`src/rtl/c17_bist_pkg.sv`:
```
// Shared types and helpers for the C17 BIST sequencer and its golden model.
// Latency: none; package only.
// Backpressure: none; package only.
package c17_bist_pkg;

    typedef enum logic [2:0] {
        ST_IDLE   = 3'd0,
        ST_APPLY  = 3'd1,
        ST_SETTLE = 3'd2,
        ST_SAMPLE = 3'd3,
        ST_DONE   = 3'd4
    } state_t;

    // MISR feedback taps: x^8 + x^4 + x^3 + x^2 + 1
    localparam logic [7:0] MISR_POLY = 8'h1D;

    // Pattern bit positions: pat = {G5gat,G4gat,G3gat,G2gat,G1gat}
    localparam int G1_BIT = 0;
    localparam int G2_BIT = 1;
    localparam int G3_BIT = 2;
    localparam int G4_BIT = 3;
    localparam int G5_BIT = 4;

    // Fault-free C17 response, returned as {G7gat,G6gat}
    function automatic logic [1:0] c17_resp(input logic [4:0] pat);
        logic w1, w2, w3, w4, g6, g7;
        w1 = ~(pat[G5_BIT] & pat[G2_BIT]);
        w2 = ~(pat[G5_BIT] & pat[G1_BIT]);
        w3 = ~(w1 & pat[G4_BIT]);
        w4 = ~(w1 & pat[G3_BIT]);
        g6 = ~(w2 & w3);
        g7 = ~(w4 & w3);
        return {g7, g6};
    endfunction

    // One MISR compaction step folding a 2-bit response into the signature
    function automatic logic [7:0] misr_step(input logic [7:0] sig, input logic [1:0] resp);
        return {sig[6:0], 1'b0} ^ (sig[7] ? MISR_POLY : 8'h00) ^ {6'b0, resp};
    endfunction

endpackage

```
`src/rtl/c17_bist_ctrl_if.sv`:
```
// Software-facing control/status bundle of the C17 BIST sequencer.
// Latency: wires only.
// Backpressure: none; start/abort are single-cycle requests, status is level.
interface c17_bist_ctrl_if #(
    parameter int ERRW = 6
);
    logic            start;
    logic            abort;
    logic            busy;
    logic            done;
    logic            pass;
    logic [ERRW-1:0] err_cnt;
    logic            first_fail_vld;
    logic [4:0]      first_fail_pat;
    logic [7:0]      sig;

    // Software / host side
    modport master (
        output start, abort,
        input  busy, done, pass, err_cnt, first_fail_vld, first_fail_pat, sig
    );

    // BIST controller side
    modport slave (
        input  start, abort,
        output busy, done, pass, err_cnt, first_fail_vld, first_fail_pat, sig
    );
endinterface

```
`src/rtl/c17_golden.sv`:
```
// Behavioural fault-free C17 model used as the compare reference.
// Latency: combinational.
// Backpressure: none.
module c17_golden
    import c17_bist_pkg::*;
(
    input  logic [4:0] pat,
    output logic [1:0] resp
);
    assign resp = c17_resp(pat);
endmodule

```
`src/rtl/c17_bist_ctrl.sv`:
```
// Exhaustive-pattern BIST sequencer for an external C17: apply, settle, sample, compare, compact.
// Latency: SETTLE_CYC+2 cycles per pattern; start to done pulse NPAT*(SETTLE_CYC+2)+1 cycles.
// Backpressure: none; start ignored while busy, abort returns to idle on the next edge.
module c17_bist_ctrl
    import c17_bist_pkg::*;
#(
    parameter int SETTLE_CYC = 2,
    parameter int NPAT       = 32,
    parameter int ERRW       = 6
) (
    input  logic                 clk,
    input  logic                 rst_n,
    c17_bist_ctrl_if.slave       ctl,
    output logic [4:0]           pat_o,
    input  logic [1:0]           dut_resp_i
);

    localparam int          CNTW     = (SETTLE_CYC > 1) ? $clog2(SETTLE_CYC) : 1;
    localparam logic [CNTW-1:0] CNT_LAST = CNTW'(SETTLE_CYC - 1);
    localparam logic [4:0]  IDX_LAST = 5'(NPAT - 1);

    state_t            state;
    logic [4:0]        idx;
    logic [CNTW-1:0]   cnt;
    logic [4:0]        pat_q;
    logic              busy_q;
    logic              done_q;
    logic              pass_q;
    logic [ERRW-1:0]   err_q;
    logic              ffv_q;
    logic [4:0]        ffp_q;
    logic [7:0]        sig_q;
    logic [1:0]        gold_resp;
    logic              mismatch;

    c17_golden u_golden (
        .pat  (pat_q),
        .resp (gold_resp)
    );

    assign mismatch = (dut_resp_i != gold_resp);

    // Sequencer: walks patterns 0..NPAT-1, accumulates errors and signature; abort overrides everything
    always_ff @(posedge clk or negedge rst_n) begin
        if (!rst_n) begin
            state  <= ST_IDLE;
            idx    <= '0;
            cnt    <= '0;
            pat_q  <= '0;
            busy_q <= 1'b0;
            done_q <= 1'b0;
            pass_q <= 1'b0;
            err_q  <= '0;
            ffv_q  <= 1'b0;
            ffp_q  <= '0;
            sig_q  <= '0;
        end else begin
            done_q <= 1'b0;
            if (state != ST_IDLE && ctl.abort) begin
                // partial err/first-fail/signature stay visible for debug
                state  <= ST_IDLE;
                busy_q <= 1'b0;
                pass_q <= 1'b0;
            end else begin
                case (state)
                    ST_IDLE: begin
                        if (ctl.start && !ctl.abort) begin
                            err_q  <= '0;
                            ffv_q  <= 1'b0;
                            ffp_q  <= '0;
                            sig_q  <= '0;
                            pass_q <= 1'b0;
                            idx    <= '0;
                            busy_q <= 1'b1;
                            state  <= ST_APPLY;
                        end
                    end
                    ST_APPLY: begin
                        pat_q <= idx;
                        cnt   <= '0;
                        state <= ST_SETTLE;
                    end
                    ST_SETTLE: begin
                        if (cnt == CNT_LAST) begin
                            state <= ST_SAMPLE;
                        end else begin
                            cnt <= cnt + 1'b1;
                        end
                    end
                    ST_SAMPLE: begin
                        if (mismatch) begin
                            if (err_q != '1) begin
                                err_q <= err_q + 1'b1;
                            end
                            if (!ffv_q) begin
                                ffv_q <= 1'b1;
                                ffp_q <= pat_q;
                            end
                        end
                        sig_q <= misr_step(sig_q, dut_resp_i);
                        if (idx == IDX_LAST) begin
                            state <= ST_DONE;
                        end else begin
                            idx   <= idx + 5'd1;
                            state <= ST_APPLY;
                        end
                    end
                    ST_DONE: begin
                        // err_q already holds the final pattern's update here
                        done_q <= 1'b1;
                        pass_q <= (err_q == '0);
                        busy_q <= 1'b0;
                        state  <= ST_IDLE;
                    end
                    default: begin
                        state <= ST_IDLE;
                    end
                endcase
            end
        end
    end

    assign pat_o              = pat_q;
    assign ctl.busy           = busy_q;
    assign ctl.done           = done_q;
    assign ctl.pass           = pass_q;
    assign ctl.err_cnt        = err_q;
    assign ctl.first_fail_vld = ffv_q;
    assign ctl.first_fail_pat = ffp_q;
    assign ctl.sig            = sig_q;

endmodule

```
`src/flat_wrapper.sv`:
```
// flat-port wrapper written by rule: the top's interface ports become plain ports
module c17_bist_ctrl_flat import c17_bist_pkg::*;
#(
    parameter int SETTLE_CYC = 2,
    parameter int NPAT       = 32,
    parameter int ERRW       = 6
)
  (clk, rst_n, pat_o, dut_resp_i, ctl_start, ctl_abort, ctl_busy, ctl_done, ctl_pass, ctl_err_cnt, ctl_first_fail_vld, ctl_first_fail_pat, ctl_sig);
  c17_bist_ctrl_if #(.ERRW(ERRW)) ctl_i ();
  input  logic clk;
  input  logic rst_n;
  output logic [4:0] pat_o;
  input  logic [1:0] dut_resp_i;
  input wire logic [$bits(ctl_i.start)-1:0] ctl_start;
  input wire logic [$bits(ctl_i.abort)-1:0] ctl_abort;
  output wire logic [$bits(ctl_i.busy)-1:0] ctl_busy;
  output wire logic [$bits(ctl_i.done)-1:0] ctl_done;
  output wire logic [$bits(ctl_i.pass)-1:0] ctl_pass;
  output wire logic [$bits(ctl_i.err_cnt)-1:0] ctl_err_cnt;
  output wire logic [$bits(ctl_i.first_fail_vld)-1:0] ctl_first_fail_vld;
  output wire logic [$bits(ctl_i.first_fail_pat)-1:0] ctl_first_fail_pat;
  output wire logic [$bits(ctl_i.sig)-1:0] ctl_sig;
  assign ctl_i.start = ctl_start;
  assign ctl_i.abort = ctl_abort;
  assign ctl_busy = ctl_i.busy;
  assign ctl_done = ctl_i.done;
  assign ctl_pass = ctl_i.pass;
  assign ctl_err_cnt = ctl_i.err_cnt;
  assign ctl_first_fail_vld = ctl_i.first_fail_vld;
  assign ctl_first_fail_pat = ctl_i.first_fail_pat;
  assign ctl_sig = ctl_i.sig;
  c17_bist_ctrl #(.SETTLE_CYC(SETTLE_CYC), .NPAT(NPAT), .ERRW(ERRW)) u_core (.clk(clk), .rst_n(rst_n), .ctl(ctl_i), .pat_o(pat_o), .dut_resp_i(dut_resp_i));
endmodule
```
`config.mk`:
```
export PLATFORM = ihp-sg13g2
export DESIGN_NAME = c17_bist_ctrl_flat
export DESIGN_NICKNAME = d
export VERILOG_FILES = /design/src/rtl/c17_bist_pkg.sv /design/src/rtl/c17_bist_ctrl_if.sv /design/src/rtl/c17_golden.sv /design/src/rtl/c17_bist_ctrl.sv /design/src/flat_wrapper.sv
export SDC_FILE = /design/constraint.sdc
export NUM_CORES = 1
export LEC_CHECK = 0
export ABC_AREA = 1
export BUFFER_PORTS_ARGS = -buffer_cell sg13g2_buf_2
export CAP_MARGIN = 20
export CELL_PAD_IN_SITES_DETAIL_PLACEMENT = 1
export CELL_PAD_IN_SITES_GLOBAL_PLACEMENT = 1
export CORE_MARGIN = 20
export CORE_UTILIZATION = 43
export CTS_BUF_LIST = sg13g2_buf_16
export DETAILED_ROUTE_END_ITERATION = 10
export MAX_ROUTING_LAYER = Metal4
export PLACE_DENSITY_LB_ADDON = 0.1
export SYNTH_ARGS = -nofsm -noshare
export SYNTH_HDL_FRONTEND = slang
export SYNTH_SLANG_ARGS = --single-unit
```
`constraint.sdc`:
```
create_clock -name clk -period 2.9 [get_ports clk]
set_input_delay 0 -clock clk [delete_from_list [all_inputs] [get_ports clk]]
set_output_delay 0 -clock clk [all_outputs]
set_load 0.03 [all_outputs]
```
# Word level (Yosys, flattened, before mapping)
# Index checks and enable logic that the tools add are counted.
# totals
ff_bits	37
latch_bits	0
ram_bits	0
mem_bits_ro	0
out_inout_bits	28
elab_cells	91
mem_count	0
# classes
n_addsub	3
n_mul	0
n_div	0
n_lt_le_gt_ge	0
eq_ne	14
shift	0
n_mux	30
bitwise_logic	15
n_reduce_logical	18
# op_table
cell	n
$mux 5	5
$pmux 5 s2	2
$mux 6	3
$pmux 8 s2	1
$mux 3	4
$pmux 3 s4	1
$pmux 6 s2	1
$reduce_and 5->1	2
$mux 1	8
$mux 8	1
$pmux 1 s2	4
$reduce_and 2->1	4
$reduce_and 4->1	2
$xor 8x2->8	1
$xor 8x8->8	1
$not 1->1	7
$add 6x1->6 const B	1
$and 1x1->1	6
$eq 3x2->1 const B	2
$logic_not 6->1	1
$ne 2x1->1 const B	3
$ne 3x1->1 const B	2
$ne 6x6->1 const B	1
$reduce_bool 3->1	2
12 further kinds	15

# Longest topological paths before layout
# Gate-level depths: netlist of the first run.
# logic_depth
ltp_word	9
mapped_depth	9
mapped_depth_nobuf	9

# By module
# Synthesis of the first run repeated with hierarchy kept, for this count alone.
# hier_totals
cells_unflattened	232
hier_area_um2	3420.1
# modules_own_cells
module	instances	cells_each	area_each_um2	seq_area_each_um2
c17_bist_ctrl	1	226	3367.5	1812.6
c17_golden	1	6	52.6	0.0

# Least setup slack after synthesis of the first run
# OpenSTA, ideal clock, no wires.
# synth_path
path_type	reg2reg
start	register u_core.err_q[0] (netlist: u_core.ctl.err_cnt[0])
end	register u_core.err_q[3] (netlist: u_core.ctl.err_cnt[3])
setup_ns	0.120
arrival_ns	0.956
path_slack_ns	1.824
path_stages_with_launch	7
n_path_buf	0
period_less_slack_ns	1.076
cell_sequence	dfrbpq_1 -> nand2_1 -> nor3_2 -> nand4_1 -> nand3_1 -> nand2_1 -> nand2_1
# synth_between
elab_chain_len	4
word_cells_on_any_way	7
# synth_lines
item	line_no	source
start: declaration	c17_bist_ctrl.sv:29	logic [ERRW-1:0] err_q;
start signal: assignment	c17_bist_ctrl.sv:93	err_q <= err_q + 1'b1;
$add 6x1->6	c17_bist_ctrl.sv:93	
$mux 6	c17_bist_ctrl.sv:92	if (err_q != '1) begin
$mux 6	c17_bist_ctrl.sv:91	if (mismatch) begin
$pmux 6 s2	c17_bist_ctrl.sv:65	case (state)
# Parallel ways exist; a longest one is shown, timed or not. The select of a mux whose other input is x is not followed.
# A chain may end at the register's enable or synchronous reset.

# Worst setup path in the final report of the first run
# layout_path
start	register u_core.state[0]
end	register u_core.err_q[0] (netlist: u_core.ctl.err_cnt[0])
# layout_between
elab_chain_len	4
word_cells_on_any_way	11
# layout_lines
item	line_no	source
start: declaration	c17_bist_ctrl.sv:22	state_t state;
start signal: assignment	c17_bist_ctrl.sv:46	state <= ST_IDLE;
start signal: assignment	c17_bist_ctrl.sv:61	state <= ST_IDLE;
start signal: assignment	c17_bist_ctrl.sv:75	state <= ST_APPLY;
parallel branches: the longest is 4 deep, another holds $reduce_and 5->1	n/a	
# Parallel ways; which one is timed is not known.

==> load_flow_metrics.sql, run 1 <==
INSERT INTO impl_metrics (metric_group, metric, value, unit) VALUES
('synth', 'synthesis.area', '3380', 'µm²'),
('die', 'start_util', '0.461', ''),
('setup_path', 'worstPathCellList', 'nand2_2, nor2_2, buf_1, buf_1, nand2_1, nor2b_1, nand2_1, buf_1, nand3_1, nand2_1, nand2_1', ''),
('finish', 'layoutNonFillerInstCount', '283', ''),
('clock_network', 'cts_hold_buffers', '0', ''),
('timing', 'grt_setup_unrepaired', 'no', ''),
('finish', 'multiInputGateArea', '1340', 'µm²'),
('setup_path', 'cp_class', 'register to register', ''),
('power_and_ir_drop', 'power.ir.vdd_worst', '3.65', 'mV'),
('synth', 'synth.lib_cells_used.distinct', '21', ''),
('detailed_routing', 'drt_pre_antenna_iters', '4', ''),
('timing', 'final_period_utilization', '0.547', ''),
('setup_path', 'r2r_end', 'u_core.ctl.err_cnt[0]', ''),
('setup_path', 'worstPathArrival', '1630', 'ps'),
('setup_path', 'crit_slowest_cell', 'sg13g2_dfrbpq_1', ''),
('setup_path', 'cp_max_fo', '8', ''),
('timing', 'hold-worst-slack', '11.9', 'ps'),
('place', 'dpl.cell_count', '271', ''),
('detailed_routing', 'metal2_length', '3.80', 'mm'),
('die', 'die-height', '129', 'µm'),
('min_path', 'holdPathStages', '2', ''),
('min_path', 'hp-class', 'input port to register', ''),
('timing', 'timing.max_slew.rel_slack', '0.817', ''),
('finish', 'final.fill_count', '516', ''),
('clock_network', 'cts-root-to-sink-buffers', '2', ''),
('synth', 'syn_area_per_cell', '14.6', 'µm²'),
('power_and_ir_drop', 'static_leakage_power', '194', 'nW'),
('clock_network', 'numCtsBuffers', '9', ''),
('finish', 'share_of_post_route_cells_with_drive_strength_above_1', '0.170', ''),
('place', 'post-dp-hpwl', '5.15', 'mm'),
('detailed_routing', 'via_per_inst', '5.71', ''),
('setup_path', 'crit_required', '2940', 'ps'),
('grt', 'grt_first_pass_wirelength', '10.8', 'mm'),
('place', 'gp_congestion', '0.594', ''),
('die', 'n_tap_cell', '0', ''),
('flow_run', 'cap_violations', '0', ''),
('timing', 'final_period_minus_worst_setup_slack', '1590', 'ps'),
('setup_path', 'r2r.worst_path.cells', '11', ''),
('grt', 'grt_start_max_net_pins', '9', ''),
('die', 'core_region_area', '7340', 'µm²'),
('detailed_routing', 'route.antenna.remaining_nets', '0', ''),
('clock_network', 'postCtsSetupRepairBufs', '0', ''),
('clock_network', 'h-tree-depth', '3', ''),
('detailed_routing', 'drt_drc_violations_left', '0', ''),
('run_status', 'run_status', 'finished, final reports clean', ''),
('finish', 'finish.utilization', '0.564', ''),
('power_and_ir_drop', 'powerDensity', '445', 'nW/µm²'),
('finish', 'commonest_non_fill_non_tap_cell_in_the_layout', 'sg13g2_nand2_1', ''),
('clock_network', 'tritoncts', 'built', ''),
('detailed_routing', 'routed-wl-metal3', '2.87', 'mm'),
('synth', 'synthesis.yosys.warnings', '1', ''),
('timing', 'clock-skew-final', '1.86', 'ps'),
('finish', 'num-nets-final', '288', ''),
('clock_network', 'clkTransAtPathRegs', '20', 'ps'),
('clock_network', 'clockRootBuffer', 'sg13g2_buf_16', ''),
('synth', 'yosysSeqAreaShare', '0.536', ''),
('setup_path', 'slack_of_the_worst_reg_to_reg_path', '1310', 'ps'),
('finish', 'final_cell_mix', 'sg13g2_nand2_1, sg13g2_dfrbpq_1, sg13g2_inv_1, sg13g2_buf_2, sg13g2_nor2_1', ''),
('setup_path', 'reg2reg_from', 'u_core.state[0]', ''),
('detailed_routing', 'top_signal_layer_used', 'Metal4', ''),
('setup_path', 'critical_path.startpoint_type', 'register', ''),
('timing', 'maxClockFrequency', '0.630', 'GHz'),
('setup_path', 'startpoint', 'u_core.state[0]', ''),
('timing', 'maxSlewViolCount', '0', ''),
('synth', 'syn-num-nets', '237', ''),
('grt', 'antenna_found_initial', '0', ''),
('synth', 'synthCells', '231', ''),
('finish', 'sequential_cell_area', '1810', 'µm²'),
('setup_path', 'cp-end-kind', 'register', ''),
('place', 'port_buffers', '33', ''),
('die', 'die_area', '16600', 'µm²');
[report_power, final]
group | internal [mW] | switching (mW) | total, mW
clock | 0.453 | 0.172 | 0.625
combinational | 0.109 | 0.262 | 0.371
sequential | 0.807 | 0.0425 | 0.850
[state kept, by name, indices dropped and copies added, names as in the netlist]
signal,flops
u_core.cnt,1
u_core.ctl.busy,1
u_core.ctl.done,1
u_core.ctl.err_cnt,6
u_core.ctl.first_fail_pat,5
u_core.ctl.first_fail_vld,1
u_core.ctl.pass,1
u_core.ctl.sig,8
u_core.idx,5
u_core.pat_o,5
u_core.state,3
[cell type report]
| class | instances | area share |
|---|---|---|
| Sequential cell | 37 | 0.437 |
| Multi-Input combinational cell | 157 | 0.323 |
| Timing Repair Buffer | 46 | 0.0950 |
| Clock buffer | 9 | 0.0985 |
| Clock inverter | 3 | 0.00394 |
| Inverter | 31 | 0.0420 |
[synth_stat cells, drive strengths merged]
cell type | instances | area [µm²]
a21o | 1 | 12.7
a21oi | 14 | 127
buf | 6 | 58.1
dfrbpq | 37 | 1810
inv | 31 | 174
nand2 | 60 | 439
nand2b | 5 | 50.8
nand3 | 12 | 109
nand4 | 15 | 163
nor2 | 20 | 149
nor2b | 6 | 58.1
nor3 | 6 | 61.7
nor4 | 3 | 32.7
o21ai | 15 | 136
[kinds of logic after synthesis]
kind of cell	Yosys count	share of synthesized area
AND/OR/NAND/NOR	127	0.314
flip-flops	37	0.536
buffers and inverters	37	0.0686
AO/OA/AOI/OAI	30	0.0815
[worst min path at each step]
stage	endpoint	slack [ps]
2_1_floorplan	u_core.ctl.done	70
3_3_place_gp	u_core.ctl.done	180
3_5_place_dp	u_core.ctl.done	190
4_1_cts	u_core.ctl.done	9
5_1_grt	u_core.ctl.done	20
6_report	u_core.ctl.done	10
[per-layer routing]
layer	up-vias	track usage
Metal1	886	-
Metal4	0	0
Metal5	-	-
Metal3	12	0.0895
Metal2	719	0.156
[critical path, delay by kind of cell, from the launching register on]
kind | cells | cell delay (ps)
simple gates | 8 | 710
buf+inv | 3 | 560
flops | 1 | 210
[per-stage QoR]
step                      instance area [µm²]  power [mW]  setup slack (ps)
after floorplan                          3380        1.11              1820
after global placement                   3720        1.22              1400
after detailed placement                 3720        1.23              1310
after CTS                                4140        1.86              1280
after global routing                     4140        1.93              1140
final                                    4140        1.85              1310
(Power assumes the default switching activity.)
==> run 2: changes to the inputs <==
--- a/config.mk
+++ b/config.mk
@@ -11,7 +11,7 @@
 export CELL_PAD_IN_SITES_DETAIL_PLACEMENT = 1
 export CELL_PAD_IN_SITES_GLOBAL_PLACEMENT = 1
 export CORE_MARGIN = 20
-export CORE_UTILIZATION = 43
+export CORE_UTILIZATION = 39
 export CTS_BUF_LIST = sg13g2_buf_16
 export DETAILED_ROUTE_END_ITERATION = 10
 export MAX_ROUTING_LAYER = Metal4
==> constraint.sdc (replaced) <==
create_clock -name clk -period 1.4 [get_ports clk]
set_input_delay 0 -clock clk [delete_from_list [all_inputs] [get_ports clk]]
set_output_delay 0 -clock clk [all_outputs]
set_load 0.03 [all_outputs]
==> run 2 against run 1 <==
Compared with the run above: non-clock buffer count increased by 8; die area increased by 7.0%; clock-buffer cell count unchanged; global-route usage decreased by 0.40 points; largest cell class unchanged; largest power group unchanged; cell count increased by 2.8%; highest routed layer unchanged; sequential cell count unchanged; critical path type unchanged; sequential power increased by 110%; worst setup slack got worse by 1200 ps.
==> load_flow_metrics.sql, run 2 (synthesized netlist as in run 1, its figures left out) <==
INSERT INTO impl_metrics (metric_group, metric, value, unit) VALUES
('setup_path', 'cp-end-kind', 'register', ''),
('setup_path', 'r2r.worst_path.cells', '9', ''),
('detailed_routing', 'drt_pre_antenna_iters', '4', ''),
('die', 'n_tap_cell', '0', ''),
('timing', 'timing.final.setup_violations', '0', ''),
('finish', 'largest_register_ff_count', '8', ''),
('setup_path', 'startpoint', 'u_core.state[0]', ''),
('die', 'die-height', '133', 'µm'),
('die', 'start_util', '0.420', ''),
('detailed_routing', 'vias', '1638', ''),
('setup_path', 'crit_required', '1420', 'ps'),
('detailed_routing', 'detailedRoute.firstIterationViolations', '53', ''),
('finish', 'layoutNonFillerInstCount', '291', ''),
('die', 'ios', '34', ''),
('setup_path', 'cp_slowest_stage_delay', '210', 'ps'),
('setup_path', 'critPathBufInv', '2', ''),
('timing', 'final_period_utilization', '0.891', ''),
('timing', 'final_period_minus_worst_setup_slack', '1250', 'ps'),
('detailed_routing', 'finalWirelength', '6.98', 'mm'),
('clock_network', 'cts_num_sinks', '37', ''),
('finish', 'insertedDiodeCount', '0', ''),
('min_path', 'hp-class', 'input port to register', ''),
('place', 'dpl.cell_count', '275', ''),
('timing', 'timing.max_slew.rel_slack', '0.881', ''),
('setup_path', 'reg2reg_from', 'u_core.state[0]', ''),
('setup_path', 'critical_path.startpoint_type', 'register', ''),
('detailed_routing', 'wl_per_cell', '24.0', 'µm'),
('clock_network', 'clkTransAtPathRegs', '20', 'ps'),
('grt', 'gr-total-overflow', '0', ''),
('power_and_ir_drop', 'power.clock.fraction', '0.336', ''),
('run_status', 'run_status', 'finished, final reports clean', ''),
('die', 'die_area', '17700', 'µm²'),
('power_and_ir_drop', 'combinational_power_share', '0.210', ''),
('power_and_ir_drop', 'report.power.total', '3.89', 'mW'),
('timing', 'report.final.hold_viol_count', '0', ''),
('detailed_routing', 'via_per_inst', '5.63', ''),
('die', 'core_region_area', '8050', 'µm²'),
('timing', 'worstMarginPinSlew', '298', 'ps'),
('clock_network', 'cts-root-to-sink-buffers', '2', ''),
('clock_network', 'worst_skew_pair.late_latency', '160', 'ps'),
('detailed_routing', 'drt_drc_violations_left', '0', ''),
('place', 'gp_congestion', '0.600', ''),
('finish', 'share_of_post_route_cells_with_drive_strength_above_1', '0.168', ''),
('timing', 'maxClockFrequency', '0.802', 'GHz'),
('setup_path', 'worstSetupPathDepth', '9', ''),
('finish', 'syn2layout_area_growth', '24.4', '%'),
('timing', 'setup_tns', '0', 'ps'),
('die', 'rows', '23', ''),
('power_and_ir_drop', 'powerDensity', '923', 'nW/µm²'),
('setup_path', 'cp_common_cell', 'sg13g2_nand2_1', ''),
('timing', 'hold-worst-slack', '18.5', 'ps'),
('clock_network', 'ctsResizeCount', '0', ''),
('grt', 'grt_first_pass_wirelength', '11.0', 'mm'),
('flow_run', 'cap_violations', '0', ''),
('clock_network', 'postCtsSetupRepairBufs', '0', ''),
('timing', 'clock-skew-final', '3.32', 'ps'),
('setup_path', 'cp_top_family', 'simple AND/OR/NAND/NOR gates', ''),
('setup_path', 'cp_class', 'register to register', ''),
('grt', 'grt_start_max_net_pins', '9', ''),
('power_and_ir_drop', 'p_int', '2.87', 'mW'),
('timing', 'maxSlewViolCount', '0', ''),
('grt', 'antenna_found_initial', '0', ''),
('clock_network', 'numCtsBuffers', '9', ''),
('grt', 'grt_pass1_vias', '1757', ''),
('setup_path', 'worstPathArrival', '1270', 'ps'),
('power_and_ir_drop', 'power.ir.vdd_worst', '8.91', 'mV'),
('clock_network', 'clockRootBuffer', 'sg13g2_buf_16', ''),
('setup_path', 'cp_max_fo', '8', ''),
('setup_path', 'r2r_end', 'u_core.ctl.sig[0]', ''),
('setup_path', 'crit_slowest_cell', 'sg13g2_dfrbpq_1', ''),
('setup_path', 'worstPathCellList', 'nand2_2, nor2_2, nand2_1, nand2_1, nand2b_2, inv_4, buf_1, nand4_1, o21ai_1', ''),
('place', 'post-dp-hpwl', '5.42', 'mm'),
('power_and_ir_drop', 'static_leakage_power', '237', 'nW'),
('finish', 'finish.utilization', '0.523', ''),
('power_and_ir_drop', 'p_switching', '1.02', 'mW'),
('finish', 'num-nets-final', '296', ''),
('finish', 'final_cell_mix', 'sg13g2_nand2_1, sg13g2_dfrbpq_1, sg13g2_inv_1, sg13g2_buf_2, sg13g2_buf_1', ''),
('clock_network', 'tritoncts', 'built', ''),
('power_and_ir_drop', 'power.share.switching', '0.261', ''),
('timing', 'fanout_violations', '0', ''),
('timing', 'grt_setup_unrepaired', 'no', ''),
('grt', 'track_usage', '0.0786', ''),
('power_and_ir_drop', 'pwr-share-seq', '0.454', ''),
('setup_path', 'slack_of_the_worst_reg_to_reg_path', '150', 'ps'),
('detailed_routing', 'route.antenna.remaining_nets', '0', ''),
('finish', 'commonest_non_fill_non_tap_cell_in_the_layout', 'sg13g2_nand2_1', ''),
('clock_network', 'h-tree-depth', '3', ''),
('clock_network', 'cts_hold_buffers', '0', ''),
('die', 'die_width', '133', 'µm'),
('setup_path', 'worst_setup_path_endpoint', 'u_core.ctl.sig[0]', ''),
('place', 'port_buffers', '33', '');
[run 2: cell count changes in the layout (fill, tap and decap cells not counted)]
cell,change
sg13g2_buf_1,+7
sg13g2_buf_4,+1
[run 2: how the worst min path moves through the flow]
stage / cells after the start / from / slack (ps) / to
2_1_floorplan: 1 / ctl_abort / 70 / u_core.ctl.done
3_3_place_gp: 2 / ctl_abort / 190 / u_core.ctl.done
3_5_place_dp: 2 / ctl_abort / 180 / u_core.ctl.done
4_1_cts: 2 / ctl_abort / 20 / u_core.ctl.done
5_1_grt: 2 / ctl_abort / 30 / u_core.ctl.done
6_report: 2 / ctl_abort / 20 / u_core.ctl.done
[run 2: metrics by stage]
step | area, µm² | setup slack (ps)
after floorplan | 3380 | 324
after global placement | 3760 | 216
after detailed placement | 3760 | 130
after CTS | 4180 | 130
after global routing | 4210 | 19.8
final | 4210 | 153
[run 2: worst register-to-register path: stages, from the launching register on]
cell	delay, ps
sg13g2_dfrbpq_1	210
sg13g2_nand2_2	70
sg13g2_nor2_2	120
sg13g2_nand2_1	70
sg13g2_nand2_1	50
sg13g2_nand2b_2	130
sg13g2_inv_4	80
sg13g2_buf_1	180
sg13g2_nand4_1	140
sg13g2_o21ai_1	70
[run 2: power groups by stage]
stage               sequential [mW]  combinational, mW  clock, mW
global placement               1.77              0.776          0
detailed placement             1.77              0.787          0
floorplan                      1.85              0.444          0
finish                         1.77              0.816       1.30
global route                   1.78              0.919       1.36
CTS                            1.77              0.794       1.33
[run 2: final cells by class]
| class | count | area, µm² |
|---|---|---|
| clock inverter | 3 | 16.3 |
| clock buffer | 9 | 408 |
| multi-input combinational | 157 | 1340 |
| timing repair buffer | 54 | 459 |
| sequential | 37 | 1810 |
| fill | 555 | 3840 |
| inverter | 31 | 174 |
[run 2: per-layer routing]
metal	share of wire	routed length, µm	vias up	GRT usage
Metal4	0.0019	13	0	0
Metal5	0	0	-	-
Metal3	0.43	2980	10	0.0898
Metal2	0.57	3980	726	0.142
Metal1	-	-	902	-
==> run 3: changes to the inputs <==
--- a/config.mk
+++ b/config.mk
@@ -5,13 +5,12 @@
 export SDC_FILE = /design/constraint.sdc
 export NUM_CORES = 1
 export LEC_CHECK = 0
-export ABC_AREA = 1
 export BUFFER_PORTS_ARGS = -buffer_cell sg13g2_buf_2
 export CAP_MARGIN = 20
 export CELL_PAD_IN_SITES_DETAIL_PLACEMENT = 1
 export CELL_PAD_IN_SITES_GLOBAL_PLACEMENT = 1
 export CORE_MARGIN = 20
-export CORE_UTILIZATION = 39
+export CORE_UTILIZATION = 41
 export CTS_BUF_LIST = sg13g2_buf_16
 export DETAILED_ROUTE_END_ITERATION = 10
 export MAX_ROUTING_LAYER = Metal4
==> run 3 against run 2 <==
Compared with the run above: area after synthesis increased by 2.0%; global-route usage increased by 0.29 points; fmax decreased by 1.1%; largest cell class unchanged; non-clock buffer count decreased by 5; sequential share of layout area increased by 0.21 points; sequential cell count unchanged; via count decreased by 3.2%; hold slack got worse by 1.7 ps; critical endpoint is now u_core.ctl.err_cnt[3]; register-to-register slack about the same; cell area decreased by 0.47%; power decreased by 23%.
==> load_flow_metrics.sql, run 3 <==
INSERT INTO impl_metrics (metric_group, metric, value, unit) VALUES
('run_status', 'run_status', 'finished, final reports clean', ''),
('detailed_routing', 'route.antenna.remaining_nets', '0', ''),
('detailed_routing', 'wl_per_cell', '28.6', 'µm'),
('detailed_routing', 'vias', '1585', ''),
('clock_network', 'ctsResizeCount', '0', ''),
('synth', 'flip_flop_cell_with_the_highest_count_after_synthesis', 'sg13g2_dfrbpq_1', ''),
('power_and_ir_drop', 'power.clock.fraction', '0.433', ''),
('finish', 'final_cell_mix', 'sg13g2_dfrbpq_1, sg13g2_buf_2, sg13g2_nand2_1', ''),
('clock_network', 'h-tree-depth', '3', ''),
('finish', 'finish.utilization', '0.528', ''),
('setup_path', 'worstPathCellList', 'nand2_1, a22oi_1, a22oi_1, buf_1, or4_1, a221oi_1', ''),
('grt', 'antenna_found_initial', '0', ''),
('timing', 'worstMarginPinSlew', '288', 'ps'),
('clock_network', 'clockRootBuffer', 'sg13g2_buf_16', ''),
('die', 'rows', '23', ''),
('finish', 'commonest_non_fill_non_tap_cell_in_the_layout', 'sg13g2_dfrbpq_1', ''),
('setup_path', 'cp_max_fo', '7', ''),
('setup_path', 'cp-end-kind', 'register', ''),
('grt', 'track_usage', '0.0815', ''),
('setup_path', 'cp_common_cell', 'sg13g2_a22oi_1', ''),
('die', 'die-height', '132', 'µm'),
('power_and_ir_drop', 'static_leakage_power', '236', 'nW'),
('setup_path', 'crit_slowest_cell', 'sg13g2_dfrbpq_1', ''),
('synth', 'synthCells', '199', ''),
('grt', 'grt_first_pass_wirelength', '11.3', 'mm'),
('place', 'port_buffers', '33', ''),
('power_and_ir_drop', 'pwr-share-seq', '0.503', ''),
('timing', 'final_period_utilization', '0.900', ''),
('timing', 'timing.max_slew.rel_slack', '0.885', ''),
('synth', 'synth.lib_cells_used.distinct', '29', ''),
('timing', 'timing.final.setup_violations', '0', ''),
('power_and_ir_drop', 'p_switching', '0.500', 'mW'),
('synth', 'synthesis.yosys.warnings', '1', ''),
('power_and_ir_drop', 'combinational_power_share', '0.064', ''),
('detailed_routing', 'via_per_inst', '6.34', ''),
('power_and_ir_drop', 'power.ir.vdd_worst', '4.48', 'mV'),
('clock_network', 'tritoncts', 'built', ''),
('detailed_routing', 'finalWirelength', '7.14', 'mm'),
('synth', 'yosys-top-cells-count', 'sg13g2_dfrbpq_1, sg13g2_nand2_1, sg13g2_and2_1', ''),
('power_and_ir_drop', 'p_int', '2.49', 'mW'),
('grt', 'grt_start_max_net_pins', '9', ''),
('timing', 'clock-skew-final', '1.40', 'ps'),
('die', 'n_tap_cell', '0', ''),
('timing', 'maxSlewViolCount', '0', ''),
('synth', 'synth.top_cells.by_area', 'sg13g2_dfrbpq_1, sg13g2_mux2_1, sg13g2_and2_1', ''),
('clock_network', 'cts-root-to-sink-buffers', '2', ''),
('setup_path', 'critical_path.startpoint_type', 'register', ''),
('synth', 'synthesis.area', '3450', 'µm²'),
('die', 'die_area', '17400', 'µm²'),
('synth', 'post-synth-top-count-cell', 'sg13g2_dfrbpq_1', ''),
('detailed_routing', 'drt_drc_violations_left', '0', ''),
('setup_path', 'worstPathArrival', '1280', 'ps'),
('timing', 'grt_setup_unrepaired', 'no', ''),
('finish', 'largest_register_ff_count', '8', ''),
('min_path', 'hp-class', 'input port to register', ''),
('timing', 'timing.final.ws_setup', '139', 'ps'),
('synth', 'syn_area_per_cell', '17.4', 'µm²'),
('detailed_routing', 'drt_pre_antenna_iters', '4', ''),
('power_and_ir_drop', 'power.share.switching', '0.167', ''),
('timing', 'maxClockFrequency', '0.793', 'GHz'),
('finish', 'layoutNonFillerInstCount', '250', ''),
('synth', 'yosys.area.top_type', 'sg13g2_dfrbpq_1', ''),
('clock_network', 'postCtsSetupRepairBufs', '0', ''),
('place', 'dpl_worst_slack', '156', 'ps'),
('clock_network', 'cts_num_sinks', '37', ''),
('die', 'core_region_area', '7930', 'µm²'),
('power_and_ir_drop', 'report.power.total', '2.99', 'mW'),
('synth', 'syn-num-nets', '205', ''),
('timing', 'final_period_minus_worst_setup_slack', '1260', 'ps'),
('timing', 'setup_tns', '0', 'ps'),
('timing', 'fanout_violations', '0', ''),
('finish', 'share_of_post_route_cells_with_drive_strength_above_1', '0.180', ''),
('grt', 'gr-total-overflow', '0', ''),
('finish', 'syn2layout_area_growth', '21.3', '%'),
('synth', 'yosysSeqAreaShare', '0.525', ''),
('grt', 'grt_pass1_vias', '1653', ''),
('place', 'post-dp-hpwl', '5.57', 'mm'),
('clock_network', 'clkTransAtPathRegs', '20', 'ps'),
('synth', 'postSynthRegisterBits', '37', ''),
('setup_path', 'cp_slowest_stage_delay', '240', 'ps'),
('die', 'start_util', '0.435', ''),
('power_and_ir_drop', 'powerDensity', '714', 'nW/µm²'),
('place', 'dpl.cell_count', '238', ''),
('flow_run', 'cap_violations', '0', ''),
('finish', 'final.fill_count', '524', ''),
('place', 'gp_congestion', '0.598', ''),
('finish', 'num-nets-final', '255', ''),
('setup_path', 'cp_class', 'register to register', ''),
('synth', 'yosysTopAreaCellShare', '0.525', ''),
('setup_path', 'crit_required', '1420', 'ps'),
('timing', 'report.final.hold_viol_count', '0', ''),
('die', 'die_width', '132', 'µm'),
('die', 'ios', '34', ''),
('clock_network', 'cts_hold_buffers', '0', ''),
('detailed_routing', 'detailedRoute.firstIterationViolations', '81', ''),
('clock_network', 'numCtsBuffers', '9', ''),
('finish', 'insertedDiodeCount', '0', ''),
('clock_network', 'worst_skew_pair.late_latency', '160', 'ps');
run 3: power by group through the flow:
| stage | logic, mW | registers, mW | clock network [mW] |
|---|---|---|---|
| detailed placement | 0.194 | 1.51 | 0 |
| global placement | 0.189 | 1.51 | 0 |
| global route | 0.211 | 1.51 | 1.36 |
| finish | 0.192 | 1.50 | 1.30 |
| floorplan | 0.113 | 1.53 | 0 |
| CTS | 0.195 | 1.50 | 1.32 |
run 3: cells by family after synthesis:
kind of cell,count (synthesis),synth area share
simple gates,90,0.231
flops,37,0.525
compound gates,34,0.105
buf+inv,18,0.0426
mux,12,0.0631
xor+xnor,8,0.0336
run 3: critical path, delay by kind of cell, from the launching register on:
kind	cells	cell delay, ps
AOI/OAI and AO/OA	3	380
and+or+nand+nor	2	340
DFF	1	240
buffers and inverters	1	150
run 3: path summary, 6_finish.rpt:
| check | cells after the start | end | start | slack (ps) |
|---|---|---|---|---|
| hold / removal | 2 | u_core.ctl.done | ctl_abort | 20 |
| max in group asynchronous | 3 | u_core.ctl.sig[2] | rst_n | 870 |
| setup reg to reg | 6 | u_core.ctl.err_cnt[3] | u_core.pat_o[4] | 140 |
| min in group asynchronous | 1 | u_core.ctl.sig[6] | rst_n | 100 |
| setup / recovery | 6 | u_core.ctl.err_cnt[3] | u_core.pat_o[4] | 140 |
| hold reg to reg | 2 | u_core.ctl.pass | u_core.ctl.pass | 290 |
run 3: cell type report:
cell class	count	area [µm²]	area share
inverter	8	43.5	0.0104
clock buffer	9	408	0.0974
timing repair buffer	49	415	0.0992
clock inverter	3	16.3	0.00390
sequential	37	1810	0.433
multi-input combinational	144	1490	0.356
run 3: metrics by stage:
| step | hold slack [ps] | area (µm²) |
|---|---|---|
| after floorplan | 66.4 | 3450 |
| after global placement | 183 | 3760 |
| after detailed placement | 182 | 3760 |
| after CTS | 9.34 | 4190 |
| after global routing | 32.0 | 4190 |
| final | 16.8 | 4190 |
run 3: metal layers:
| layer | wire [µm] | global-route usage |
|---|---|---|
| Metal5 | 0 | - |
| Metal4 | 43 | 0 |
| Metal3 | 3000 | 0.0851 |
| Metal2 | 4100 | 0.158 |
